### src/rtl/mem_arb_pkg.sv
// Shared types for the JTAG/CPU SRAM arbiter: FSM encodings, access owner and the
// latched memory command.
package mem_arb_pkg;

  localparam int CMD_AW = 8;
  localparam int CMD_DW = 16;

  typedef enum logic [1:0] {J_IDLE, J_PEND, J_BUSY, J_REL} j_state_e;
  typedef enum logic [1:0] {A_IDLE, A_ISSUE, A_WAIT} arb_state_e;
  typedef enum logic {OWN_JTAG, OWN_CPU} owner_e;

  typedef struct packed {
    logic              we;
    logic [CMD_AW-1:0] addr;
    logic [CMD_DW-1:0] wdata;
  } mem_cmd_t;

endpackage

### src/rtl/mem_arb_ctrl_sync_ff.sv
// Reset-to-0 flop chain bringing the asynchronous JTAG select level into clk.
module sync_ff #(
  parameter int STAGES = 2
) (
  input  logic clk,
  input  logic srst,
  input  logic d,
  output logic q
);

  logic [STAGES-1:0] chain;

  always_ff @(posedge clk) begin
    if (srst) chain <= '0;
    else      chain <= {chain[STAGES-2:0], d};
  end

  assign q = chain[STAGES-1];

endmodule

### src/rtl/mem_arb_ctrl.sv
// Arbitrates one single-port sync SRAM between the JTAG programming path and the CPU,
// sequencing issue, read-latency wait and response for each access.
module mem_arb_ctrl
  import mem_arb_pkg::*;
#(
  parameter int AW          = CMD_AW,
  parameter int DW          = CMD_DW,
  parameter int RD_LAT      = 1,
  parameter int SYNC_STAGES = 2
) (
  input  logic          sys_clk,
  input  logic          sys_rst,
  input  logic          jtag_sel,
  input  logic          jtag_we,
  input  logic [AW-1:0] jtag_addr,
  input  logic [DW-1:0] jtag_wdata,
  output logic          jtag_ready,
  output logic [DW-1:0] jtag_rdata,
  input  logic          cpu_req,
  input  logic          cpu_we,
  input  logic [AW-1:0] cpu_addr,
  input  logic [DW-1:0] cpu_wdata,
  output logic          cpu_gnt,
  output logic          cpu_rvalid,
  output logic [DW-1:0] cpu_rdata,
  output logic          mem_ce,
  output logic          mem_we,
  output logic [AW-1:0] mem_addr,
  output logic [DW-1:0] mem_wdata,
  input  logic [DW-1:0] mem_rdata
);

  logic       sel_s;
  j_state_e   j_state;
  arb_state_e a_state;
  owner_e     owner;
  mem_cmd_t   jtag_cmd;
  mem_cmd_t   cpu_cmd;
  mem_cmd_t   grant_cmd;
  logic       rr_jtag;
  logic [1:0] cnt;
  logic       jtag_pend, win_jtag, win_cpu, jtag_done;

  sync_ff #(.STAGES(SYNC_STAGES)) u_sel_sync (
    .clk  (sys_clk),
    .srst (sys_rst),
    .d    (jtag_sel),
    .q    (sel_s)
  );

  // rr_jtag=1 means JTAG takes a tie; it always points away from the last winner.
  assign jtag_pend = (j_state == J_PEND);
  assign win_jtag  = !sys_rst && (a_state == A_IDLE) && jtag_pend && (!cpu_req || rr_jtag);
  assign win_cpu   = !sys_rst && (a_state == A_IDLE) && cpu_req && (!jtag_pend || !rr_jtag);
  assign cpu_gnt   = win_cpu;
  assign cpu_cmd   = '{we: cpu_we, addr: cpu_addr, wdata: cpu_wdata};
  assign grant_cmd = win_jtag ? jtag_cmd : cpu_cmd;
  assign jtag_done = (owner == OWN_JTAG) &&
                     (((a_state == A_ISSUE) && mem_we) || ((a_state == A_WAIT) && (cnt == 2'd0)));

  always_ff @(posedge sys_clk) begin
    if (sys_rst) begin
      j_state    <= J_IDLE;
      jtag_ready <= 1'b1;
      jtag_rdata <= '0;
      jtag_cmd   <= '0;
    end else begin
      case (j_state)
        J_IDLE: if (sel_s) begin
          jtag_cmd   <= '{we: jtag_we, addr: jtag_addr, wdata: jtag_wdata};
          jtag_ready <= 1'b0;
          j_state    <= J_PEND;
        end
        J_PEND: if (win_jtag) j_state <= J_BUSY;
        J_BUSY: if (jtag_done) begin
          if (!mem_we) jtag_rdata <= mem_rdata;
          jtag_ready <= 1'b1;
          j_state    <= J_REL;
        end
        // A level still held high after completion must not start a second access.
        J_REL:  if (!sel_s) j_state <= J_IDLE;
        default: j_state <= J_IDLE;
      endcase
    end
  end

  always_ff @(posedge sys_clk) begin
    if (sys_rst) begin
      a_state    <= A_IDLE;
      owner      <= OWN_JTAG;
      rr_jtag    <= 1'b1;
      cnt        <= '0;
      mem_ce     <= 1'b0;
      mem_we     <= 1'b0;
      mem_addr   <= '0;
      mem_wdata  <= '0;
      cpu_rvalid <= 1'b0;
      cpu_rdata  <= '0;
    end else begin
      mem_ce     <= 1'b0;
      cpu_rvalid <= 1'b0;
      case (a_state)
        A_IDLE: if (win_jtag || win_cpu) begin
          mem_we    <= grant_cmd.we;
          mem_addr  <= grant_cmd.addr;
          mem_wdata <= grant_cmd.wdata;
          owner     <= win_jtag ? OWN_JTAG : OWN_CPU;
          rr_jtag   <= win_cpu;
          mem_ce    <= 1'b1;
          a_state   <= A_ISSUE;
        end
        A_ISSUE: begin
          if (mem_we) begin
            a_state <= A_IDLE;
          end else begin
            cnt     <= 2'(RD_LAT - 1);
            a_state <= A_WAIT;
          end
        end
        A_WAIT: begin
          if (cnt == 2'd0) begin
            if (owner == OWN_CPU) begin
              cpu_rvalid <= 1'b1;
              cpu_rdata  <= mem_rdata;
            end
            a_state <= A_IDLE;
          end else begin
            cnt <= cnt - 2'd1;
          end
        end
        default: a_state <= A_IDLE;
      endcase
    end
  end

endmodule

### config.mk
export PLATFORM = asap7
export DESIGN_NAME = mem_arb_ctrl
export DESIGN_NICKNAME = d
export VERILOG_FILES = /design/src/rtl/mem_arb_pkg.sv /design/src/rtl/mem_arb_ctrl_sync_ff.sv /design/src/rtl/mem_arb_ctrl.sv
export SDC_FILE = /design/constraint.sdc
export NUM_CORES = 1
export LEC_CHECK = 0
export BUFFER_PORTS_ARGS = -buffer_cell BUFx2_ASAP7_75t_R
export CELL_PAD_IN_SITES_DETAIL_PLACEMENT = 0
export CELL_PAD_IN_SITES_GLOBAL_PLACEMENT = 1
export CORE_UTILIZATION = 45
export CORNER = BC
export CTS_CLUSTER_DIAMETER = 40
export DETAILED_ROUTE_END_ITERATION = 7
export PLACE_DENSITY_LB_ADDON = 0.1
export RECOVER_POWER = 50
export SLEW_MARGIN = 20
export SYNTH_ARGS = -nofsm -noshare
export SYNTH_HDL_FRONTEND = slang
export SYNTH_HIERARCHICAL = 1
export SYNTH_MINIMUM_KEEP_SIZE = 0
export SYNTH_SLANG_ARGS = --single-unit
### constraint.sdc
# times in ps, capacitances in fF
create_clock -name sys_clk -period 370 [get_ports sys_clk]
set_input_delay 0 -clock sys_clk [delete_from_list [all_inputs] [get_ports sys_clk]]
set_output_delay 0 -clock sys_clk [all_outputs]
set_load 2 [all_outputs]
==> results.toml, run 1 <==
[clock_tree]
clkSlewWorstSetupHoldPaths_ps = 20
postCtsSetupRepairBufs = 0
h-tree-depth = 3
cts_buffer_depth = 2
numClockSinks = 95
clkLatencyLatePin_ps = 49
cts_tree = "done"
cts_root_buffer = "BUFx4"
numCtsBuffers = 9

[synth]
synth_area_um2 = 63.39
synthDistinctLibCells = 28
ys_seq_area_frac = 0.4370
synth.top_cell.area_share = 0.4370
syn-num-nets = 555
synth.area.top_cells = "DFFHQNx1 44%, OA211x2 10%, AOI221x1 8.0%, INVx1 6.4%, NAND2x1 6.1%"
ys_ff_latch = 95
yosysWarnings = 33
yosysTopAreaCell = "DFFHQNx1"
netlist_instances = 485
synth_area_per_cell_um2 = 0.1307

[outcome]
status = "complete, no violations"

[timing]
relSlewSlack = 0.5251
fin_setup_tns_ps = 0
fin_skew_ps = 2.870
drv_slew = 0
timing.fmax_mhz = 3503
setup_violations = 0
hold_viol = 0
fin_crit_sh = 0.7715
min_period_ps = 285.5
rsz0062_at_grt = "false"
tightest_slew_ps = 152.0

[power]
power_leakage_uw = 0.05165
ir_worst_vdd_uv = 4496
p_sw_uw = 229.4
swShare = 0.2731
intPower_uw = 610.5
p_total_uw = 840.0
pwr-share-comb = 0.215
power_frac_clock = 0.271
pwr-share-seq = 0.514
p_per_area_mw_per_mm2 = 9787

[global_routing]
grt_max_degree = 63
grt_pass1_wl_um = 2285
first_global_vias = 5017
overflow = 0
grt_usage = 0.09036

[final_layout]
diodes = 0
drive_gt1_frac = 0.5449
finish.instance_area_um2 = 85.83
final_cell_mix = "293 x BUFx2, 95 x DFFHQNx1, 93 x INVx1"
fill_cells = 756
final_common_cell = "BUFx2"
area_delta_synth_final_pct = 35.40
nets = 824

[floorplan]
pin_count = 131
die_area_um2 = 192.3
rows = 43
die_h_um = 13.87
core_um2 = 137.3
die_w_um = 13.87
start_util = 0.4617

[routing]
m4WireLength_um = 131
drc = 0
drt-total-wl_um = 1411
final_antenna_net_count = 0
dr_total_vias = 5323
dr.pass1.iters = 4
dr_wl_m3_um = 636
wl_per_cell_um = 1.672
drt-m2-wl_um = 561
drtIter0Drc = 95
vias_per_cell = 6.307

[critical_path]
reg2reg_slack_ps = 116
path_max_fanout = 26
cp.required_ps = 370
worst_setup_path_end_kind = "primary output"
cp-start-kind = "flop"
arrival_ps = 285
cp_slowest_stage_delay_ps = 70
crit_type = "reg -> out"
crit_chain = "BUFx2, NAND3x1, AND3x1, BUFx2"
cp_slowest_cell = "DFFHQNx1"
cpMostUsedCell = "BUFx2"

[placed_design]
dp_hpwl_um = 916.5
io_buffers = 130
place.gp.congestion = 0.5363
placed_area_um2 = 72.56

[hold_path]
hold_path_class = "in -> reg"

[flow_run]
cap_violations = 0
per-stage QoR:
stage	util	hold slack, ps	setup slack, ps	cells
2_1_floorplan	-	-4.794	200.9	485
3_3_place_gp	0.5285	15.99	132.6	669
3_5_place_dp	0.5285	16.10	129.4	669
4_1_cts	0.6138	-12.08	91.85	822
5_1_grt	0.6251	0.2420	69.79	844
6_report	0.6251	1.296	84.54	844
per-layer routing:
layer  GRT usage  share of wire
M2        0.2050           0.40
M3        0.1674           0.45
M4       0.02975          0.093
M5       0.04366          0.058
M6             0              0
M7             0              0
area by class of cell:
type / count / area [um2] / share of cell area
inverter: 98 / 4.374 / 0.05096
sequential: 95 / 27.70 / 0.3227
tap: 86 / 2.508 / 0.02922
multi-input combinational: 253 / 27.89 / 0.3250
clock inverter: 2 / 0.1458 / 0.001699
timing repair buffer: 297 / 21.71 / 0.2529
clock buffer: 13 / 1.502 / 0.01750
registers in the layout, indices dropped and copies added, names as in the netlist:
signal	cells
owner	1
jtag_ready	1
j_state	2
u_sel_sync/chain	2
mem_we	1
mem_wdata	16
mem_ce	1
jtag_rdata	16
a_state	2
cpu_rvalid	1
jtag_cmd	25
rr_jtag	1
cnt	2
cpu_rdata	16
mem_addr	8
cell usage after synthesis:
cell / n
DFFHQNx1: 95
INVx1: 93
OA211x2: 57
NAND2x1: 44
AND2x2: 29
AO21x1: 27
AND4x1: 25
AOI221x1: 25
BUFx2: 25
OR3x1: 18
BUFx3: 7
AND3x1: 6
BUFx6f: 6
OA21x2: 5
INVx2: 4
AOI211x1: 3
AOI21x1: 2
NAND2x2: 2
NOR2x1: 2
OAI21x1: 2
AND2x4: 1
BUFx4f: 1
INVx3: 1
NAND3x1: 1
NOR2x2: 1
OR3x2: 1
OR4x1: 1
OR5x1: 1
power by group through the flow:
stage | Sequential, uW | Clock, uW | Combinational [uW]
3_5_place_dp | 447 | 0 | 146
5_1_grt | 433 | 241 | 190
3_3_place_gp | 447 | 0 | 145
2_1_floorplan | 444 | 0 | 113
4_1_cts | 432 | 231 | 176
6_report | 431 | 228 | 181
path summary, 6_finish.rpt:
kind,start,end,depth (start not counted)
setup / recovery,j_state[1],cpu_gnt,4
hold / removal,cpu_wdata[10],mem_wdata[10],6
setup reg to reg,j_state[1],mem_we,5
hold reg to reg,u_sel_sync/chain[0],u_sel_sync/chain[1],1
critical path, delay by kind of cell, from the launching register on:
| family | cells | cell delay [ps] |
|---|---|---|
| flip-flops | 1 | 70 |
| buffers and inverters | 2 | 59 |
| AND/OR/NAND/NOR | 2 | 101 |
what timing repair did:
item	in CTS	in global routing
endpoints found under the hold margin	86	23
hold buffers	138	22
gates resized for setup	0	0
logic make-up (layout without fill, tap and decap cells):
family,after synthesis,count (layout),share of synthesized area
flops,95,95,0.4370
simple gates,132,132,0.1937
compound gates,121,121,0.2463
buf+inv,137,410,0.1230
(Power assumes the default switching activity.)
==> run 2: changes to the inputs <==
--- a/config.mk
+++ b/config.mk
@@ -8,7 +8,7 @@
 export BUFFER_PORTS_ARGS = -buffer_cell BUFx2_ASAP7_75t_R
 export CELL_PAD_IN_SITES_DETAIL_PLACEMENT = 0
 export CELL_PAD_IN_SITES_GLOBAL_PLACEMENT = 1
-export CORE_UTILIZATION = 45
+export CORE_UTILIZATION = 38
 export CORNER = BC
 export CTS_CLUSTER_DIAMETER = 40
 export DETAILED_ROUTE_END_ITERATION = 7
==> constraint.sdc (replaced) <==
# times in ps, capacitances in fF
create_clock -name sys_clk -period 260 [get_ports sys_clk]
set_input_delay 0 -clock sys_clk [delete_from_list [all_inputs] [get_ports sys_clk]]
set_output_delay 0 -clock sys_clk [all_outputs]
set_load 2 [all_outputs]
==> results.toml, run 2 (synthesized netlist as in run 1, its figures left out) <==
[critical_path]
cp.required_ps = 260
cp_slowest_cell = "DFFHQNx1"
worst_setup_path_end_kind = "primary output"
reg2reg_depth = 6
crit_buf_inv = 3
cp-start-kind = "flop"
reg2reg_from = "a_state[0]"
crit_chain = "INVx3, NAND3x1, BUFx3, AND3x1, BUFx2"
cpLargestDelayFamily = "buffers and inverters"
arrival_ps = 236
reg2reg_slack_ps = 43
path_max_fanout = 17
regToRegEndpoint = "cpu_rdata[7]"
crit_type = "reg -> out"
cp_slowest_stage_delay_ps = 58
worst-path-stages = 5

[timing]
min_period_ps = 236.1
fin_skew_ps = 3.433
hold_slack_ps = 1.052
relSlewSlack = 0.5458
fin_ws_ps = 23.94
fin_setup_tns_ps = 0
timing.fmax_mhz = 4236
hold_viol = 0
tightest_slew_ps = 145.3
fin_crit_sh = 0.9079
rsz0062_at_grt = "false"
setup_violations = 0
drv_slew = 0

[global_routing]
m2_usage = 0.1877
grt_pass1_wl_um = 2430
first_global_vias = 5086
grt.busiest_layer = "M2"
globalRoutem4Util = 0.02738
grt_max_degree = 62
overflow = 0
grt_usage = 0.08362
grtUsagem3 = 0.1599

[clock_tree]
h-tree-depth = 3
clkSlewWorstSetupHoldPaths_ps = 23
postCtsSetupRepairBufs = 0
numCtsBuffers = 9
cts_root_buffer = "BUFx4"
cts_buffer_depth = 2
clkLatencyLatePin_ps = 50
cts_tree = "done"
numClockSinks = 95

[final_layout]
diodes = 0
final_common_cell = "BUFx2"
regMostFlops = "jtag_cmd"
final_cells = 865
area_delta_synth_final_pct = 39.26
utilization = 0.5413
drive_gt1_frac = 0.5512
final_cell_mix = "299 x BUFx2, 95 x DFFHQNx1, 94 x INVx1"
nets = 836
largest_reg_flops = 25

[routing]
vias_per_cell = 6.171
wl_per_cell_um = 1.753
drc = 0
drt-total-wl_um = 1516
final_antenna_net_count = 0
drtIter0Drc = 123
dr_total_vias = 5338
dr.pass1.iters = 3

[hold_path]
hold_depth = 6
min_to = "mem_addr[2]"
min-delay-start = "cpu_addr[2]"
hold_path_class = "in -> reg"

[placed_design]
io_buffers = 130
dp_worst_setup_slack_ps = 54.05
place.gp.congestion = 0.5263
dp.cells = 683
dp_hpwl_um = 1020

[power]
power_leakage_uw = 0.05407
power_frac_clock = 0.356
ir_worst_vdd_uv = 4394
p_per_area_mw_per_mm2 = 15410
pwr-share-seq = 0.450
pwr-share-comb = 0.194
intPower_uw = 1010
p_sw_uw = 350.9
swShare = 0.2579

[floorplan]
rows = 47
die_h_um = 14.92
die_w_um = 14.92
core_um2 = 163.1
start_util = 0.3887
die_area_um2 = 222.5
pin_count = 131

[outcome]
status = "complete, no violations"

[flow_run]
cap_violations = 0
[run 2: power groups by stage]
stage	clock network (uW)	registers, uW	logic (uW)
after global placement	0	635	213
after global routing	504	615	277
after CTS	488	613	257
after detailed placement	0	635	214
after floorplan	0	632	161
final	484	613	264
[run 2: worst max-delay path by stage]
stage | startpoint | endpoint | slack, ps
floorplan | a_state[0] | cpu_rdata[13] | 91
detailed placement | a_state[0] | jtag_rdata[5] | 54
finish | j_state[0] | cpu_gnt | 24
global route | j_state[0] | cpu_gnt | 14
CTS | j_state[0] | cpu_gnt | 24
global placement | a_state[0] | jtag_rdata[2] | 59
[run 2: timing repair]
item,in CTS,in global routing
hold buffers,141,25
endpoints found under the hold margin,88,20
gates resized for setup,0,0
[run 2: area by class of cell]
type | instances | area, um2
well taps | 94 | 2.741
flip-flops and latches | 95 | 27.70
repair buffers | 309 | 22.79
multi-input cells | 253 | 27.89
inverters | 98 | 4.359
fillers | 957 | 74.81
clock inverters | 2 | 0.2187
clock buffers | 14 | 2.581
[run 2: tightest hold or removal path: stages]
cell and delay [ps]:
BUFx2 10, BUFx2 12, INVx1 4, AND2x2 13
AO21x1 13, AOI221x1 11
[run 2: metal layers]
| layer | wire (um) | share of wire |
|---|---|---|
| M2 | 625 | 0.41 |
| M3 | 705 | 0.47 |
| M4 | 114 | 0.075 |
| M5 | 71 | 0.047 |
| M6 | 0 | 0 |
| M7 | 0 | 0 |
[run 2: through the flow]
step	total power [uW]	cell area, um2
finish	1360	88.28
global route	1397	88.28
CTS	1358	86.52
detailed placement	849.0	73.44
global placement	848.1	73.44
floorplan	792.4	63.39
==> run 3: changes to the inputs <==
--- a/config.mk
+++ b/config.mk
@@ -8,7 +8,7 @@
 export BUFFER_PORTS_ARGS = -buffer_cell BUFx2_ASAP7_75t_R
 export CELL_PAD_IN_SITES_DETAIL_PLACEMENT = 0
 export CELL_PAD_IN_SITES_GLOBAL_PLACEMENT = 1
-export CORE_UTILIZATION = 38
+export CORE_UTILIZATION = 37
 export CORNER = BC
 export CTS_CLUSTER_DIAMETER = 40
 export DETAILED_ROUTE_END_ITERATION = 7
@@ -17,6 +17,4 @@
 export SLEW_MARGIN = 20
 export SYNTH_ARGS = -nofsm -noshare
 export SYNTH_HDL_FRONTEND = slang
-export SYNTH_HIERARCHICAL = 1
-export SYNTH_MINIMUM_KEEP_SIZE = 0
 export SYNTH_SLANG_ARGS = --single-unit
==> results.toml, run 3 <==
[synth]
ys_ff_latch = 95
synth_comb_area_leader = "compound AO/OA/AOI/OAI gates"
syn-num-nets = 555
yosys.area_share.simple = 0.1947
synth_area_um2 = 63.19
synth.most_common_cell = "DFFHQNx1"
synth.top_cell.area_share = 0.4384
yosysWarnings = 1
ys_async_sr_fraction = 0
yosysTopAreaCell = "DFFHQNx1"
synth-xor-area-share = 0
synthDistinctLibCells = 28
synth-compound-area-share = 0.2441
synth_commonest_cells = "95 x DFFHQNx1, 92 x INVx1, 58 x OA211x2, 45 x NAND2x1, 30 x BUFx2"
netlist_instances = 485
synth_fa_ha_area_frac = 0
synthFlopType = "DFFHQNx1"
synth_area_per_cell_um2 = 0.1303
ys_seq_area_frac = 0.4384
synth.area.top_cells = "DFFHQNx1 44%, OA211x2 11%, AOI221x1 8.1%, INVx1 6.4%, NAND2x1 6.2%"

[clock_tree]
clkSlewWorstSetupHoldPaths_ps = 21
numClockSinks = 95
cts_resized = 0
cts_root_buffer = "BUFx4"
h-tree-depth = 3
cts_tree = "done"
postCtsSetupRepairBufs = 0
cts_buffer_depth = 2
numCtsBuffers = 9
clkLatencyLatePin_ps = 49
postCtsHoldBufs = 140

[final_layout]
area_delta_synth_final_pct = 38.95
drive_gt1_frac = 0.5439
finish.instance_area_um2 = 87.80
regMostFlops = "jtag_cmd"
final_common_cell = "BUFx2"
utilization = 0.5206
nets = 829
largest_reg_flops = 25
final_cells = 859
fill_cells = 955
final_cell_mix = "298 x BUFx2, 95 x DFFHQNx1, 92 x INVx1"
diodes = 0

[flow_run]
cap_violations = 0

[placed_design]
io_buffers = 130
dp_worst_setup_slack_ps = 61.57
place.gp.congestion = 0.5521
dp.cells = 681
dp_hpwl_um = 1011
placed_area_um2 = 73.05

[critical_path]
crit_type = "reg -> out"
path_max_fanout = 27
cp-start-kind = "flop"
cp.required_ps = 260
arrival_ps = 238
worst_setup_path_end_kind = "primary output"

[timing]
rsz0062_at_grt = "false"
setup_violations = 0
tightest_slew_ps = 173.0
drv_slew = 0
relSlewSlack = 0.4593
fin_ws_ps = 22.12
fin_skew_ps = 2.579
timing.fmax_mhz = 4204
fin_setup_tns_ps = 0
min_period_ps = 237.9
hold_viol = 0
fin_crit_sh = 0.9149

[floorplan]
pin_count = 131
die_h_um = 15.07
die_area_um2 = 227.0
core_um2 = 168.7
rows = 48
die_w_um = 15.07
start_util = 0.3747

[global_routing]
grt_pass1_wl_um = 2300
grt_max_degree = 62
overflow = 0
grt_usage = 0.07890
first_global_vias = 4971

[outcome]
status = "complete, no violations"

[routing]
vias_per_cell = 6.227
drtIter0Drc = 133
wl_per_cell_um = 1.735
dr_total_vias = 5349
drt-total-wl_um = 1490
drc = 0
dr.pass1.iters = 2
final_antenna_net_count = 0

[power]
p_per_area_mw_per_mm2 = 15880
power_leakage_uw = 0.05347
ir_worst_vdd_uv = 5163

[hold_path]
hold_path_class = "in -> reg"
run 3: kinds of logic after synthesis:
kind of cell / count (synthesis)
buffers and inverters: 137
AND/OR/NAND/NOR: 134
AO/OA/AOI/OAI: 119
flip-flops: 95
run 3: final cells by class:
| cell class | count | area (um2) | area share |
|---|---|---|---|
| multi-input combinational | 253 | 27.72 | 0.3157 |
| sequential | 95 | 27.70 | 0.3155 |
| timing repair buffer | 305 | 22.34 | 0.2544 |
| inverter | 95 | 4.228 | 0.04816 |
| clock buffer | 15 | 3.018 | 0.03437 |
| tap | 96 | 2.799 | 0.03188 |
run 3: worst paths after layout:
path / end / slack, ps / cells past startpoint / from
worst max-delay path: cpu_gnt / 22 / 6 / j_state[0]
worst min-delay path: mem_wdata[1] / 2 / 6 / cpu_wdata[1]
worst max register to register: jtag_cmd[6] / 24 / 6 / j_state[1]
worst min register to register: u_sel_sync.chain[1] / 33 / 1 / u_sel_sync.chain[0]
run 3: where the power goes:
| group | internal (uW) | switching (uW) | total (uW) |
|---|---|---|---|
| Clock | 322 | 195 | 517 |
| Sequential | 590 | 23.4 | 613 |
| Combinational | 142 | 122 | 264 |
| Total | 1050 | 341 | 1390 |
run 3: per-stage QoR:
step / power [uW] / hold slack [ps]
finish: 1394 / 1.597
global route: 1430 / 0.2596
CTS: 1391 / -11.95
detailed placement: 850.5 / 15.37
global placement: 849.4 / 15.48
floorplan: 794.7 / 2.153
run 3: per-layer routing:
metal | vias up | GRT usage | routed length, um
M6 | 0 | 0 | 0
M3 | 253 | 0.1353 | 645
M1 | 2182 | - | -
M7 | - | 0 | 0
M4 | 86 | 0.02662 | 105
M2 | 2828 | 0.1940 | 668
M5 | 0 | 0.03333 | 70
run 3: worst max-delay path, stage by stage, from the launching register on:
cell and delay (ps):
DFFHQNx1 53, INVx3 9, BUFx3 27, NAND3x1 19, BUFx3 32, AND3x1 23, BUFx2 16
